--- src/rtl/subtractor_pkg.sv ---
// Shared definitions for the serial subtractor: FSM encodings and counter sizing.
package subtractor_pkg;

  typedef enum logic [1:0] {
    ST_IDLE  = 2'd0,
    ST_SHIFT = 2'd1,
    ST_DONE  = 2'd2
  } state_e;

  // Bit-counter width; must hold WIDTH-1.
  function automatic int cnt_w(input int width);
    return (width < 2) ? 1 : $clog2(width);
  endfunction

endpackage

--- src/rtl/half_subtractor.sv ---
// One-bit half subtractor; two of these plus an OR make a full subtractor.
module half_subtractor (
  input  logic a,
  input  logic b,
  output logic diff,
  output logic borrow
);

  assign diff   = a ^ b;
  assign borrow = ~a & b;

endmodule

--- src/rtl/serial_subtractor.sv ---
// Bit-serial unsigned A - B, LSB first, one bit per clock through a registered borrow.
module serial_subtractor
  import subtractor_pkg::*;
#(
  parameter int WIDTH = 8
) (
  input  logic             clk,
  input  logic             rst_n,
  input  logic             start_valid,
  output logic             start_ready,
  input  logic [WIDTH-1:0] a,
  input  logic [WIDTH-1:0] b,
  output logic             busy,
  output logic [WIDTH-1:0] diff,
  output logic             bout,
  output logic             done
);

  localparam int CW = cnt_w(WIDTH);

  state_e           state_q;
  logic [CW-1:0]    cnt_q;
  logic [WIDTH-1:0] a_q, b_q, res_q;
  logic             br_q;
  logic [WIDTH-1:0] diff_q;
  logic             bout_q, done_q;

  logic d0, b0, d_bit, b1, br_d;

  half_subtractor u_hs0 (
    .a      (a_q[0]),
    .b      (b_q[0]),
    .diff   (d0),
    .borrow (b0)
  );

  half_subtractor u_hs1 (
    .a      (d0),
    .b      (br_q),
    .diff   (d_bit),
    .borrow (b1)
  );

  assign br_d = b0 | b1;

  logic [WIDTH-1:0] res_d;
  logic             last_bit;

  assign res_d    = {d_bit, res_q[WIDTH-1:1]};
  assign last_bit = (cnt_q == CW'(WIDTH - 1));

  always_ff @(posedge clk or negedge rst_n) begin
    if (!rst_n) begin
      state_q <= ST_IDLE;
      cnt_q   <= '0;
      a_q     <= '0;
      b_q     <= '0;
      res_q   <= '0;
      br_q    <= 1'b0;
      diff_q  <= '0;
      bout_q  <= 1'b0;
      done_q  <= 1'b0;
    end else begin
      done_q <= 1'b0;
      case (state_q)
        ST_IDLE: begin
          if (start_valid) begin
            a_q     <= a;
            b_q     <= b;
            res_q   <= '0;
            br_q    <= 1'b0;
            cnt_q   <= '0;
            state_q <= ST_SHIFT;
          end
        end
        ST_SHIFT: begin
          a_q   <= {1'b0, a_q[WIDTH-1:1]};
          b_q   <= {1'b0, b_q[WIDTH-1:1]};
          res_q <= res_d;
          br_q  <= br_d;
          cnt_q <= cnt_q + CW'(1);
          if (last_bit) begin
            // Publish the final bit straight from res_d so diff updates on this edge.
            diff_q  <= res_d;
            bout_q  <= br_d;
            done_q  <= 1'b1;
            state_q <= ST_DONE;
          end
        end
        ST_DONE: state_q <= ST_IDLE;
        default: state_q <= ST_IDLE;
      endcase
    end
  end

  assign start_ready = (state_q == ST_IDLE);
  assign busy        = (state_q == ST_SHIFT);
  assign diff        = diff_q;
  assign bout        = bout_q;
  assign done        = done_q;

endmodule

--- config.mk ---
export PLATFORM = ihp-sg13g2
export DESIGN_NAME = serial_subtractor
export DESIGN_NICKNAME = d
export VERILOG_FILES = /design/src/rtl/subtractor_pkg.sv /design/src/rtl/half_subtractor.sv /design/src/rtl/serial_subtractor.sv
export SDC_FILE = /design/constraint.sdc
export NUM_CORES = 1
export LEC_CHECK = 0
export ABC_AREA = 1
export BUFFER_PORTS_ARGS = -buffer_cell sg13g2_buf_2
export CAP_MARGIN = 0
export CORE_MARGIN = 24
export CORE_UTILIZATION = 35
export CTS_BUF_LIST = sg13g2_buf_16
export CTS_CLUSTER_DIAMETER = 30
export DETAILED_ROUTE_END_ITERATION = 7
export SYNTH_ARGS = -nofsm -noshare
export SYNTH_HDL_FRONTEND = slang
export SYNTH_HIERARCHICAL = 1
export SYNTH_SLANG_ARGS = --single-unit
--- constraint.sdc ---
create_clock -name clk -period 1 [get_ports clk]
set_input_delay 0 -clock clk [delete_from_list [all_inputs] [get_ports clk]]
set_output_delay 0 -clock clk [all_outputs]
set_load 0.02 [all_outputs]
=== Yosys cells after proc, flatten, opt, wreduce, memory -nomap -nowiden ===
Index checks and enable logic that the tools add are counted.

* Register bits after elaboration: 40
* Latch bits: 0
* Memory bits (writable): 0
* Memory bits (read-only): 0
* Bits of input ports: 19
* Output and inout port bits: 12
* Word-level logic and storage cells: 41
* Memories kept: 0

* Add/sub/neg operators: 1
* Multiply operators: 0
* Divide/modulo/power cells: 0
* Order comparisons: 0
* Equality and inequality tests: 4
* Shift-type cells: 0
* Muxes and demuxes: 15
* Bitwise logic cells: 7
* Reductions and logical operators: 5

{| class="wikitable"
|+ Operators with widths
! cell !! count
|-
| $pmux W8 S2 || 3
|-
| $mux W8 || 3
|-
| $pmux W3 S2 || 1
|-
| $reduce_and A2 Y1 || 3
|-
| $mux W2 || 2
|-
| $pmux W2 S2 || 1
|-
| $add A3 B1 Y3 const B || 1
|-
| $eq A3 B3 Y1 const B || 1
|-
| $mux W1 || 3
|-
| $mux W3 || 1
|-
| $and A1 B1 Y1 || 2
|-
| $eq A2 B1 Y1 const B || 1
|-
| $logic_not A2 Y1 || 1
|-
| $ne A2 B1 Y1 const B || 1
|-
| $ne A2 B2 Y1 const B || 1
|-
| $not A1 Y1 || 2
|-
| $pmux W1 S2 || 1
|-
| $reduce_bool A2 Y1 || 1
|-
| $xor A1 B1 Y1 || 2
|-
| $or A1 B1 Y1 || 1
|}

=== Depth between registers and ports, before layout ===
Gate-level depths: netlist of run 1.

* Word-level depth: 5
* Mapped depth: 7
* Depth with buffers taken out: 6

=== By module ===
The synthesis of run 1 kept the hierarchy.

{| class="wikitable"
|+ By module, submodules not included
! module !! times used !! cells an instance !! area an instance (um2)
|-
| serial_subtractor || 1 || 213 || 3342.1
|-
| half_subtractor || 2 || 2 || 23.6
|}

=== Least setup slack after synthesis of run 1 ===
No wires, ideal clock.

* Kind: reg-to-reg
* Start point: register state_q[0]
* End point: register res_q[2]
* Library setup time: 0.126 ns
* Arrival time: 0.659 ns
* Data required time: 0.874 ns
* Setup slack: 0.215 ns
* Stages on the path, launching flop included: 7
* Buffers on the path: 3
* Clock period less this slack: 0.785 ns
* Cell sequence: dfrbpq_1 buf_8 o21ai_1 buf_8 inv_8 buf_16 o21ai_1

* Cells in the longest elaborated chain, start to end: 3
* Elaborated cells between the ends (all ways): 6
* Those cells by class: eq/ne: 2; mux: 1; reduce/logical: 3

{| class="wikitable"
|+ Ends and longest elaborated chain
! what !! RTL line !! text
|-
| start: declaration || serial_subtractor.sv:21 || <nowiki>state_e state_q;</nowiki>
|-
| start signal: assignment || serial_subtractor.sv:54 || <nowiki>state_q <= ST_IDLE;</nowiki>
|-
| start signal: assignment || serial_subtractor.sv:73 || <nowiki>state_q <= ST_SHIFT;</nowiki>
|-
| start signal: assignment || serial_subtractor.sv:87 || <nowiki>state_q <= ST_DONE;</nowiki>
|-
| $eq A2 B1 Y1 or $logic_not A2 Y1 (tied branches) || serial_subtractor.sv:65 || <nowiki>case (state_q)</nowiki>
|-
| $reduce_bool A2 Y1 (no source line) or $ne A2 B2 Y1 (tied branches) || n/a ||
|-
| $reduce_and A2 Y1 (no source line) || n/a ||
|-
| end signal: assignment || serial_subtractor.sv:79 || <nowiki>res_q <= res_d;</nowiki>
|-
| end: declaration || serial_subtractor.sv:23 || <nowiki>logic [WIDTH-1:0] a_q, b_q, res_q;</nowiki>
|}

Several ways; a longest one is shown, not always the timed one.
A chain may end at the register's enable or synchronous reset.

=== Final worst setup path of run 1 ===
* Start point: register state_q[0]
* End point: register br_q

* Cells in the longest elaborated chain, start to end: 3
* Elaborated cells between the ends (all ways): 6
* Those cells by class: eq/ne: 2; mux: 1; reduce/logical: 3

{| class="wikitable"
|+ Ends and longest elaborated chain
! what !! RTL line !! text
|-
| $eq A2 B1 Y1 or $logic_not A2 Y1 (tied branches) || serial_subtractor.sv:65 ||
|-
| $reduce_bool A2 Y1 (no source line) or $ne A2 B2 Y1 (tied branches) || n/a ||
|-
| $reduce_and A2 Y1 (no source line) || n/a ||
|-
| end signal: assignment || serial_subtractor.sv:80 || <nowiki>br_q <= br_d;</nowiki>
|-
| end: declaration || serial_subtractor.sv:24 || <nowiki>logic br_q;</nowiki>
|}

Several ways; a longest one is shown, not always the timed one.

==> results of run 1 <==
==> cells in the final DEF, fill, tap and decap left out, types with 5 or more instances in the layout <==
cell type,instances
buf_2,32
dfrbpq_1,39
nand3_1,16
buf_1,21
buf_16,9
o21ai_1,12
nand2_1,114
inv_1,10
nor2_1,5
==> where the power goes <==
| group | internal [mW] | total, mW | switching [mW] |
|---|---|---|---|
| Sequential | 3.01 | 3.24 | 0.229 |
| Clock | 1.31 | 1.79 | 0.486 |
| Combinational | 0.601 | 1.57 | 0.970 |
==> worst max path at each step <==
stage / startpoint / to / slack (ps) / depth (start not counted)
global route: state_q[0] / a_q[1] / 1 / 5
global placement: state_q[0] / b_q[0] / 120 / 5
floorplan: state_q[0] / res_q[2] / 220 / 6
detailed placement: state_q[0] / b_q[5] / 90 / 5
finish: state_q[0] / br_q / 90 / 5
CTS: state_q[0] / busy / 90 / 4
==> synth_stat cells <==
master / number
nand2_1: 114
nand2_2: 2
nand3_1: 16
inv_8: 1
inv_2: 2
buf_2: 2
nor2_2: 1
or2_1: 1
a21oi_1: 2
dfrbpq_1: 39
buf_8: 4
buf_1: 2
nor2_1: 5
buf_16: 1
inv_1: 9
o21ai_1: 12
nor2b_1: 2
xor2_1: 2
==> metrics by stage <==
| stage | power (mW) | setup WS (ps) | hold WS (ps) | utilization | cells |
|---|---|---|---|---|---|
| after detailed placement | 4.84 | 93.6 | 175 | 0.394 | 261 |
| after global routing | 6.98 | 1.05 | 5.98 | 0.438 | 271 |
| final | 6.60 | 88.6 | 12.5 | 0.438 | 271 |
| after CTS | 6.67 | 85.7 | 4.71 | 0.438 | 271 |
| after floorplan | 4.47 | 215 | 97.0 | - | 217 |
| after global placement | 4.82 | 117 | 176 | 0.394 | 261 |
==> cell families (layout without fill, tap and decap cells) <==
group / count (synthesis) / count (layout) / synth area share
xor+xnor: 2 / 2 / 0.00857
flops: 39 / 39 / 0.564
buf+inv: 21 / 75 / 0.0749
simple gates: 141 / 141 / 0.315
compound gates: 14 / 14 / 0.0375
==> registers in the layout (all words and copies together), names as in the netlist <==
| register | count |
|---|---|
| a_q | 8 |
| state_q | 2 |
| br_q | 1 |
| diff | 8 |
| cnt_q | 3 |
| done | 1 |
| bout | 1 |
| res_q | 7 |
| b_q | 8 |
==> metal layers <==
layer,track usage,vias up,part of all wire,wire (um)
Metal4,0.00149,0,0.013,75
Metal2,0.102,602,0.57,3240
Metal3,0.0577,10,0.42,2410
Metal1,-,813,-,-
Metal5,0,-,0,0
==> worst max-delay path, stage by stage (launching register included) <==
cell      delay [ps]
dfrbpq_1         200
o21ai_1          140
buf_2            140
inv_8             30
buf_1            150
o21ai_1          110
==> layout make-up <==
cell class                      instances  area (sq um)
Inverter                               12          81.6
Clock buffer                            9           408
Fill cell                             590          5230
Clock inverter                          1          5.44
Sequential cell                        39          1910
Timing Repair Buffer                   53           443
Multi-Input combinational cell        157          1220
==> results.ini, run 1 <==
[run_status]
status=finished clean

[finish]
syn2layout_area_growth_pct=20.2
drive_gt1_frac=0.173
finalNetCount=291
stdcell_area_sq_um=4070
n_antenna_cell=0

[setup_path]
r2r_slack_ps=90
critPathCaptureType=flop
crit_path_max_fanout=7
r2r-start=state_q[0]
crit_path_start_kind=flop
reg2regPathDepth=5
crit_type=flop to flop
crit_arrival_ps=940
rr_endpoint=br_q
worstPathRequired_ps=1030

[clock_network]
path_clk_slew_ps=20
cts_resized=0
cts_hold_buf=0
clkSinkCount=39
post-cts-setup-buffers=0
h-tree-depth=3
cts_tree=done
worstSkewPairLatency_ps=160
cts-root-buf=buf_16
clockBufferDepth=2
numCtsBuffers=9

[placement]
dp_hpwl_mm=4.44
io_buffers=30
routabilityCongestion=0.473
placed_area_sq_um=3660

[global_routing]
grt_antenna_before_repair=0
grt_max_degree=9
grt_pass1_wl_mm=9.29
grt_remaining_overflow=0
grt_util_all_layers=0.0390
grt_pass1_vias=1495

[route]
wl_per_cell_um=21.1
drt-total-wl_mm=5.73
drc_errors=0
drtIter0Drc=46
first_pass_iters=3
avgViaCountPerCell=5.26
detail-route-antenna-nets=0
num_vias=1425

[timing]
rsz0062_at_grt=no
hold_viol=0
finalCritPeriodShare=0.911
finalCriticalPeriod_ps=911
fanout_violations=0
fin_tns_setup_ps=0
final.setup_skew_ps=1.13
worst_slew_pin_slew_ps=230
relSlewSlack=0.908
maxSlewViolCount=0
setup_violations=0
fmax_mhz=1100

[synthesis]
synth_area_leaders=dfrbpq_1 (56%), nand2_1 (24%), nand3_1 (4.3%)
ys_ff_latch=39
synth_area_sq_um=3390
postSynthCellCount=217
synth.avg_cell_area_sq_um=15.6
yosysWarnings=5
yosysTopAreaCell=dfrbpq_1
syn-num-nets=236
synth.distinct_cells=18
synth_top_area_share=0.564
seq_area_frac_synth=0.564

[power_and_ir_drop]
ir_worst_vdd_mv=19.4
p_per_area_nw_per_um2=1620
p_leak_nw=348

[worst_hold_path]
min_path_type=input pin to flop
whs_endpoint=b_q[7]
whs_path_depth=3
hold_path.startpoint=b[7]

[floorplanning]
core-area_sq_um=9300
tapCellCount=0
num_io_pins=31
fp.dieW_um=146
die_area_sq_um=21400
start_util=0.364
die_y_um=146
fp-row-count=25

[run]
drv_cap=0

Power figures use the tool's default switching activity.
==> run 2: changes to the inputs <==
--- a/config.mk
+++ b/config.mk
@@ -5,7 +5,6 @@
 export SDC_FILE = /design/constraint.sdc
 export NUM_CORES = 1
 export LEC_CHECK = 0
-export ABC_AREA = 1
 export BUFFER_PORTS_ARGS = -buffer_cell sg13g2_buf_2
 export CAP_MARGIN = 0
 export CORE_MARGIN = 24
==> run 2 against run 1 <==
Clock skew grew 1.1 ps. Global-route usage shrank 0.20 points. Cell area shrank 4.0%. Critical path depth grew 1. Worst hold slack gained 11 ps. Sequential power grew 1%. Routed wire length shrank 12%. Via count shrank 23%. Critical path type unchanged. Highest routed layer unchanged.
==> results.ini, run 2 <==
[run_status]
status=finished clean

[floorplanning]
start_util=0.363  ; -0.00139
die_y_um=142  ; -2.9%
num_io_pins=31  ; unchanged
core-area_sq_um=8530  ; -8.2%
fp-row-count=24  ; -4.0%
fp.dieW_um=142  ; -2.9%
tapCellCount=0  ; unchanged
die_area_sq_um=20200  ; -5.8%

[route]
wl_per_cell_um=26.2  ; +24%
drc_errors=0  ; unchanged
num_vias=1097  ; -23%
avgViaCountPerCell=5.68  ; +8.1%
first_pass_iters=4  ; +1
drt-total-wl_mm=5.05  ; -12%
detail-route-antenna-nets=0  ; unchanged
drtIter0Drc=62  ; +35%

[synthesis]
seq_area_frac_synth=0.617  ; +0.0529
syn-num-nets=153  ; -35%
synth_area_leaders=dfrbpq_1 (62%), mux2_1 (19%), a22oi_1 (3.5%)
ys.flop_type=dfrbpq_1
postSynthCellCount=134  ; -38%
yosysMostFrequentCell=dfrbpq_1
synthTopCellsByCount=dfrbpq_1 (39), mux2_1 (33), inv_1 (13)
synth_top_area_share=0.617  ; +0.0529
yosysWarnings=5  ; unchanged
synth.distinct_cells=20  ; +2
synth_area_sq_um=3100  ; -8.6%
ys_ff_latch=39  ; unchanged
synth.avg_cell_area_sq_um=23.1  ; +48%
yosysTopAreaCell=dfrbpq_1

[timing]
relSlewSlack=0.916  ; +0.00758
maxSlewViolCount=0  ; unchanged
final.setup_skew_ps=2.21  ; +1.09 ps
setup_violations=0  ; unchanged
fanout_violations=0  ; unchanged
hold_viol=0  ; unchanged
worst_slew_pin_slew_ps=211  ; -19.0 ps
fin_tns_setup_ps=0  ; unchanged
finalCriticalPeriod_ps=969  ; +57.7 ps
finalCritPeriodShare=0.969  ; +0.0577
fmax_mhz=1030  ; -6.0%

[worst_hold_path]
min_path_type=input pin to flop

[setup_path]
endpoint=a_q[5]
reg2regPathDepth=6  ; +1
rr_endpoint=a_q[5]
crit_family=buffers and inverters
critPathCaptureType=flop
crit_path_max_fanout=5  ; -2
crit_path_cell_trace=nand2b_2, buf_1, buf_1, buf_1, mux2_1, mux2_1
worst_path_most_repeated_cell=buf_1
critical_path.max_stage_delay_ps=230  ; +30 ps
crit_type=flop to flop
crit_arrival_ps=1010  ; +70 ps
worstPathRequired_ps=1040  ; about the same
r2r_slack_ps=30  ; -60 ps
r2r-start=state_q[0]
critPathSlowestCell=dfrbpq_1
path_depth=6  ; +1
crit_buf_inv=3  ; unchanged
startpoint=state_q[0]
crit_path_start_kind=flop

[clock_network]
cts-root-buf=buf_16
h-tree-depth=3  ; unchanged
numCtsBuffers=9  ; unchanged
clkSinkCount=39  ; unchanged
path_clk_slew_ps=20  ; about the same
cts_tree=done
clockBufferDepth=2  ; unchanged
worstSkewPairLatency_ps=160  ; about the same

[finish]
fillers=499  ; -15%
syn2layout_area_growth_pct=26.2
finalNetCount=213  ; -27%
drive_gt1_frac=0.269  ; +0.0960
final_cell_mix=dfrbpq_1 (38), buf_2 (36), mux2_1 (33)
layout_commonest_cell=dfrbpq_1
n_antenna_cell=0  ; unchanged
stdcell_area_sq_um=3910  ; -4.0%

[placement]
io_buffers=30  ; unchanged
placed_area_sq_um=3420  ; -6.5%
routabilityCongestion=0.481  ; +1.5%
dp_hpwl_mm=3.95  ; -11%

[global_routing]
grt_antenna_before_repair=0  ; unchanged
grt_remaining_overflow=0  ; unchanged
grt_util_all_layers=0.0370  ; -0.00205
grt_pass1_vias=1210  ; -19%
grt_max_degree=9  ; unchanged
grt_pass1_wl_mm=7.88  ; -15%

[power_and_ir_drop]
p_leak_nw=318  ; -8.7%
ir_worst_vdd_mv=16.3  ; -16%
p_per_area_nw_per_um2=1730  ; +6.5%

[run]
drv_cap=0  ; unchanged

[run 2: cell types whose count changed in the layout (fill, tap and decap cells not counted), moves of 2 or more]
cell | before | now
and2_1 | 0 | 3
o21ai_1 | 12 | 6
nand3_1 | 16 | 0
nand2_1 | 114 | 4
buf_2 | 32 | 36
inv_2 | 2 | 0
buf_1 | 21 | 17
a22oi_1 | 0 | 10
buf_4 | 0 | 2
inv_1 | 10 | 14
mux2_1 | 0 | 33
[run 2: what timing repair did]
item / 4_1_cts / 5_1_grt
setup endpoints to repair: 1 / 18
pin swaps: 0 / 2
hold buffers: 0 / 0
endpoints found under the hold margin: 0 / 0
setup buffers: 0 / 8
resized for setup: 1 / 6
[run 2: worst min path at each step]
| stage | end | from | slack, ps | depth (start not counted) |
|---|---|---|---|---|
| floorplan | a_q[0] | rst_n | 100 | 0 |
| global placement | a_q[7] | a[7] | 180 | 3 |
| detailed placement | b_q[7] | b[7] | 180 | 3 |
| CTS | b_q[7] | b[7] | 10 | 3 |
| global route | b_q[7] | b[7] | 20 | 3 |
| finish | b_q[7] | b[7] | 20 | 3 |
[run 2: report_power, final]
part | internal, mW | switching (mW) | total [mW]
logic | 0.942 | 0.730 | 1.67
clock network | 1.31 | 0.487 | 1.79
registers | 3.03 | 0.253 | 3.28
[run 2: final cells by class]
type | count | area, sq um | area share
Clock inverter | 1 | 5.44 | 0.00139
Inverter | 13 | 70.8 | 0.0181
Clock buffer | 9 | 408 | 0.104
Timing Repair Buffer | 56 | 503 | 0.128
Sequential cell | 39 | 1910 | 0.489
Multi-Input combinational cell | 75 | 1010 | 0.259
[run 2: stage by stage]
step	power, mW	hold slack (ps)	utilization	setup WS, ps	cells
floorplan	4.49	97.0	-	105	134
global placement	4.84	185	0.401	48.7	175
detailed placement	4.91	184	0.401	16.0	175
CTS	6.74	13.6	0.450	16.1	185
global route	7.09	21.6	0.458	-21.4	193
finish	6.75	23.1	0.458	30.9	193
[run 2: logic make-up after synthesis]
logic type      synth area share
buf+inv                   0.0580
simple gates              0.0574
compound gates            0.0655
mux                        0.193
xor+xnor                 0.00937
flops                      0.617
[run 2: worst min-delay path, stage by stage]
cell,delay [ps]
buf_2,60
a22oi_1,60
inv_1,30
[run 2: metal layers]
metal	global-route usage	wire length [um]	vias to the layer above
Metal1	-	-	613
Metal2	0.0986	2920	474
Metal3	0.0547	2080	10
Metal4	0	60	0
Metal5	0	0	-
==> run 3: changes to the inputs <==
--- a/config.mk
+++ b/config.mk
@@ -7,11 +7,12 @@
 export LEC_CHECK = 0
 export BUFFER_PORTS_ARGS = -buffer_cell sg13g2_buf_2
 export CAP_MARGIN = 0
-export CORE_MARGIN = 24
+export CORE_MARGIN = 20
 export CORE_UTILIZATION = 35
 export CTS_BUF_LIST = sg13g2_buf_16
 export CTS_CLUSTER_DIAMETER = 30
 export DETAILED_ROUTE_END_ITERATION = 7
+export SETUP_SLACK_MARGIN = 0.5
 export SYNTH_ARGS = -nofsm -noshare
 export SYNTH_HDL_FRONTEND = slang
 export SYNTH_HIERARCHICAL = 1
==> run 3 against run 2 <==
First-iteration DRC count down 29%. Total power grew 3.7%. Fmax grew 9.7%. Count of clock-buffer cells in the layout did not move. Core utilization increased by 2.1 points. Die area fell by 11%. Non-clock buffer count is 4 higher. Final cell count rose by 5.2%. Critical path type unchanged. Critical endpoint is now a_q[0]. Highest routed layer unchanged.
==> results.ini, run 3 (synthesis gave the netlist of run 2 again) <==
[floorplanning]
start_util=0.365  ; +0.00186
core-area_sq_um=8490  ; -0.51%
fp-row-count=24  ; unchanged
die_y_um=134  ; -5.6%
die_area_sq_um=18000  ; -11%
tapCellCount=0  ; unchanged
num_io_pins=31  ; unchanged
fp.dieW_um=134  ; -5.6%

[power_and_ir_drop]
p_comb_frac=0.265  ; +0.017
p_leak_nw=311  ; -2.2%
ir_worst_vdd_mv=16.8  ; +2.8%
pwr-share-seq=0.472  ; -0.014
pwr-share-clk=0.263  ; -0.003
p_per_area_nw_per_um2=1720  ; -0.39%
p_sw_mw=1.55  ; +5.6%
p_total_mw=7.00  ; +3.7%
p_int_mw=5.45  ; +3.2%
sw_frac_of_total=0.222  ; +0.00386

[route]
top_layer=Metal4
detail-route-antenna-nets=0  ; unchanged
wl_metal3_mm=2.13  ; +2.8%
wl_metal4_um=61  ; +1.7%
wl_per_cell_um=25.8  ; -1.5%
drt-total-wl_mm=5.23  ; +3.6%
first_pass_iters=4  ; unchanged
drtIter0Drc=44  ; -29%
num_vias=1159  ; +5.7%
wl_metal2_mm=3.04  ; +4.1%
drc_errors=0  ; unchanged
avgViaCountPerCell=5.71  ; +0.45%

[timing]
relSlewSlack=0.910  ; -0.00614
fin_tns_setup_ps=0  ; unchanged
finalCritPeriodShare=0.884  ; -0.0854
final.setup_skew_ps=2.34  ; +0.120 ps
maxSlewViolCount=0  ; unchanged
worst_slew_pin_slew_ps=226  ; +15.4 ps
fanout_violations=0  ; unchanged
finalCriticalPeriod_ps=884  ; -85.4 ps
setup_violations=0  ; unchanged
hold_viol=0  ; unchanged
fmax_mhz=1130  ; +9.7%
rsz0062_at_grt=yes

[global_routing]
grt_pass1_vias=1262  ; +4.3%
grt_pass1_wl_mm=8.10  ; +2.8%
grt_max_degree=9  ; unchanged
grt_antenna_before_repair=0  ; unchanged
grt_remaining_overflow=0  ; unchanged
grt_util_all_layers=0.0426  ; +0.00562

[setup_path]
critPathSlowestCell=dfrbpq_2
crit_path_max_fanout=8  ; +3
worst_path_most_repeated_cell=mux2_1
crit_type=flop to flop
crit_arrival_ps=920  ; -90 ps
crit_family=multiplexers
reg2regPathDepth=5  ; -1
crit_path_cell_trace=nand2b_2, buf_4, buf_8, mux2_1, mux2_1
r2r-start=state_q[1]
crit_buf_inv=2  ; -1
critical_path.max_stage_delay_ps=190  ; -40 ps
critPathCaptureType=flop
worstPathRequired_ps=1040  ; about the same
path_depth=5  ; -1
r2r_slack_ps=120  ; +90 ps
crit_path_start_kind=flop
rr_endpoint=a_q[0]

[finish]
layout_commonest_cell=dfrbpq_1
seq_area_sq_um=1920  ; +0.19%
finalNetCount=217  ; +1.9%
finish.utilization=0.480  ; +0.0214
final_cell_mix=dfrbpq_1 (36), buf_2 (35), mux2_1 (33)
fillers=474  ; -5.0%
drive_gt1_frac=0.305  ; +0.0360
syn2layout_area_growth_pct=31.4
multiInputGateArea_sq_um=1020  ; +0.72%
n_antenna_cell=0  ; unchanged

[clock_network]
cts_hold_buf=0  ; unchanged
clkSinkCount=39  ; unchanged
numCtsBuffers=9  ; unchanged
path_clk_slew_ps=20  ; about the same
cts_tree=done
worstSkewPairLatency_ps=160  ; about the same
cts-root-buf=buf_16
h-tree-depth=3  ; unchanged
clockBufferDepth=2  ; unchanged

[worst_hold_path]
hold_path.startpoint=a[7]
min_path_type=input pin to flop
whs_endpoint=a_q[7]
whs_path_depth=3  ; unchanged

[placement]
dp_hpwl_mm=3.94  ; -0.38%
io_buffers=30  ; unchanged
routabilityCongestion=0.473  ; -1.6%

[run]
drv_cap=0  ; unchanged

[run_status]
status=finished clean

-- run 3: layout make-up --
cell class,instances,share of cell area
clock buffer,9,0.100
clock inverter,7,0.00935
inverter,13,0.0178
multi-input combinational,75,0.250
sequential,39,0.470
timing repair buffer,60,0.152
-- run 3: power groups by stage --
stage               combinational [mW]  sequential [mW]  clock, mW
floorplan                         1.19             3.32          0
finish                            1.86             3.31       1.84
CTS                               1.84             3.30       1.87
detailed placement                1.63             3.31          0
global placement                  1.57             3.29          0
global route                      2.00             3.36       1.92
-- run 3: worst min-delay path, cell delays in order --
cell,delay (ps)
buf_2,60
a22oi_1,50
inv_1,30
-- run 3: metrics by stage --
step	cell area [sq um]	std cells	hold slack (ps)	worst slack, ps
2_1_floorplan	3120	134	97.0	107
3_3_place_gp	3440	176	178	70.1
3_5_place_dp	3440	176	183	55.7
4_1_cts	4060	202	15.3	125
5_1_grt	4070	203	16.9	85.1
6_report	4070	203	19.7	116
-- run 3: how the worst max path moves through the flow --
stage | from | end | slack (ps)
floorplan | state_q[1] | diff[0] | 110
global placement | cnt_q[0] | diff[1] | 70
detailed placement | state_q[1] | res_q[4] | 60
CTS | state_q[1] | diff[2] | 120
global route | state_q[1] | diff[1] | 90
finish | state_q[1] | a_q[0] | 120
-- run 3: routing by layer --
layer	track usage	up-vias
Metal5	0	-
Metal2	0.113	523
Metal3	0.0639	10
Metal4	0	0
Metal1	-	626
-- run 3: timing repair --
item | CTS | global route
setup endpoints to repair | 41 | 41
setup buffers | 10 | 1
pin swaps | 5 | 2
gates resized for setup | 19 | 0
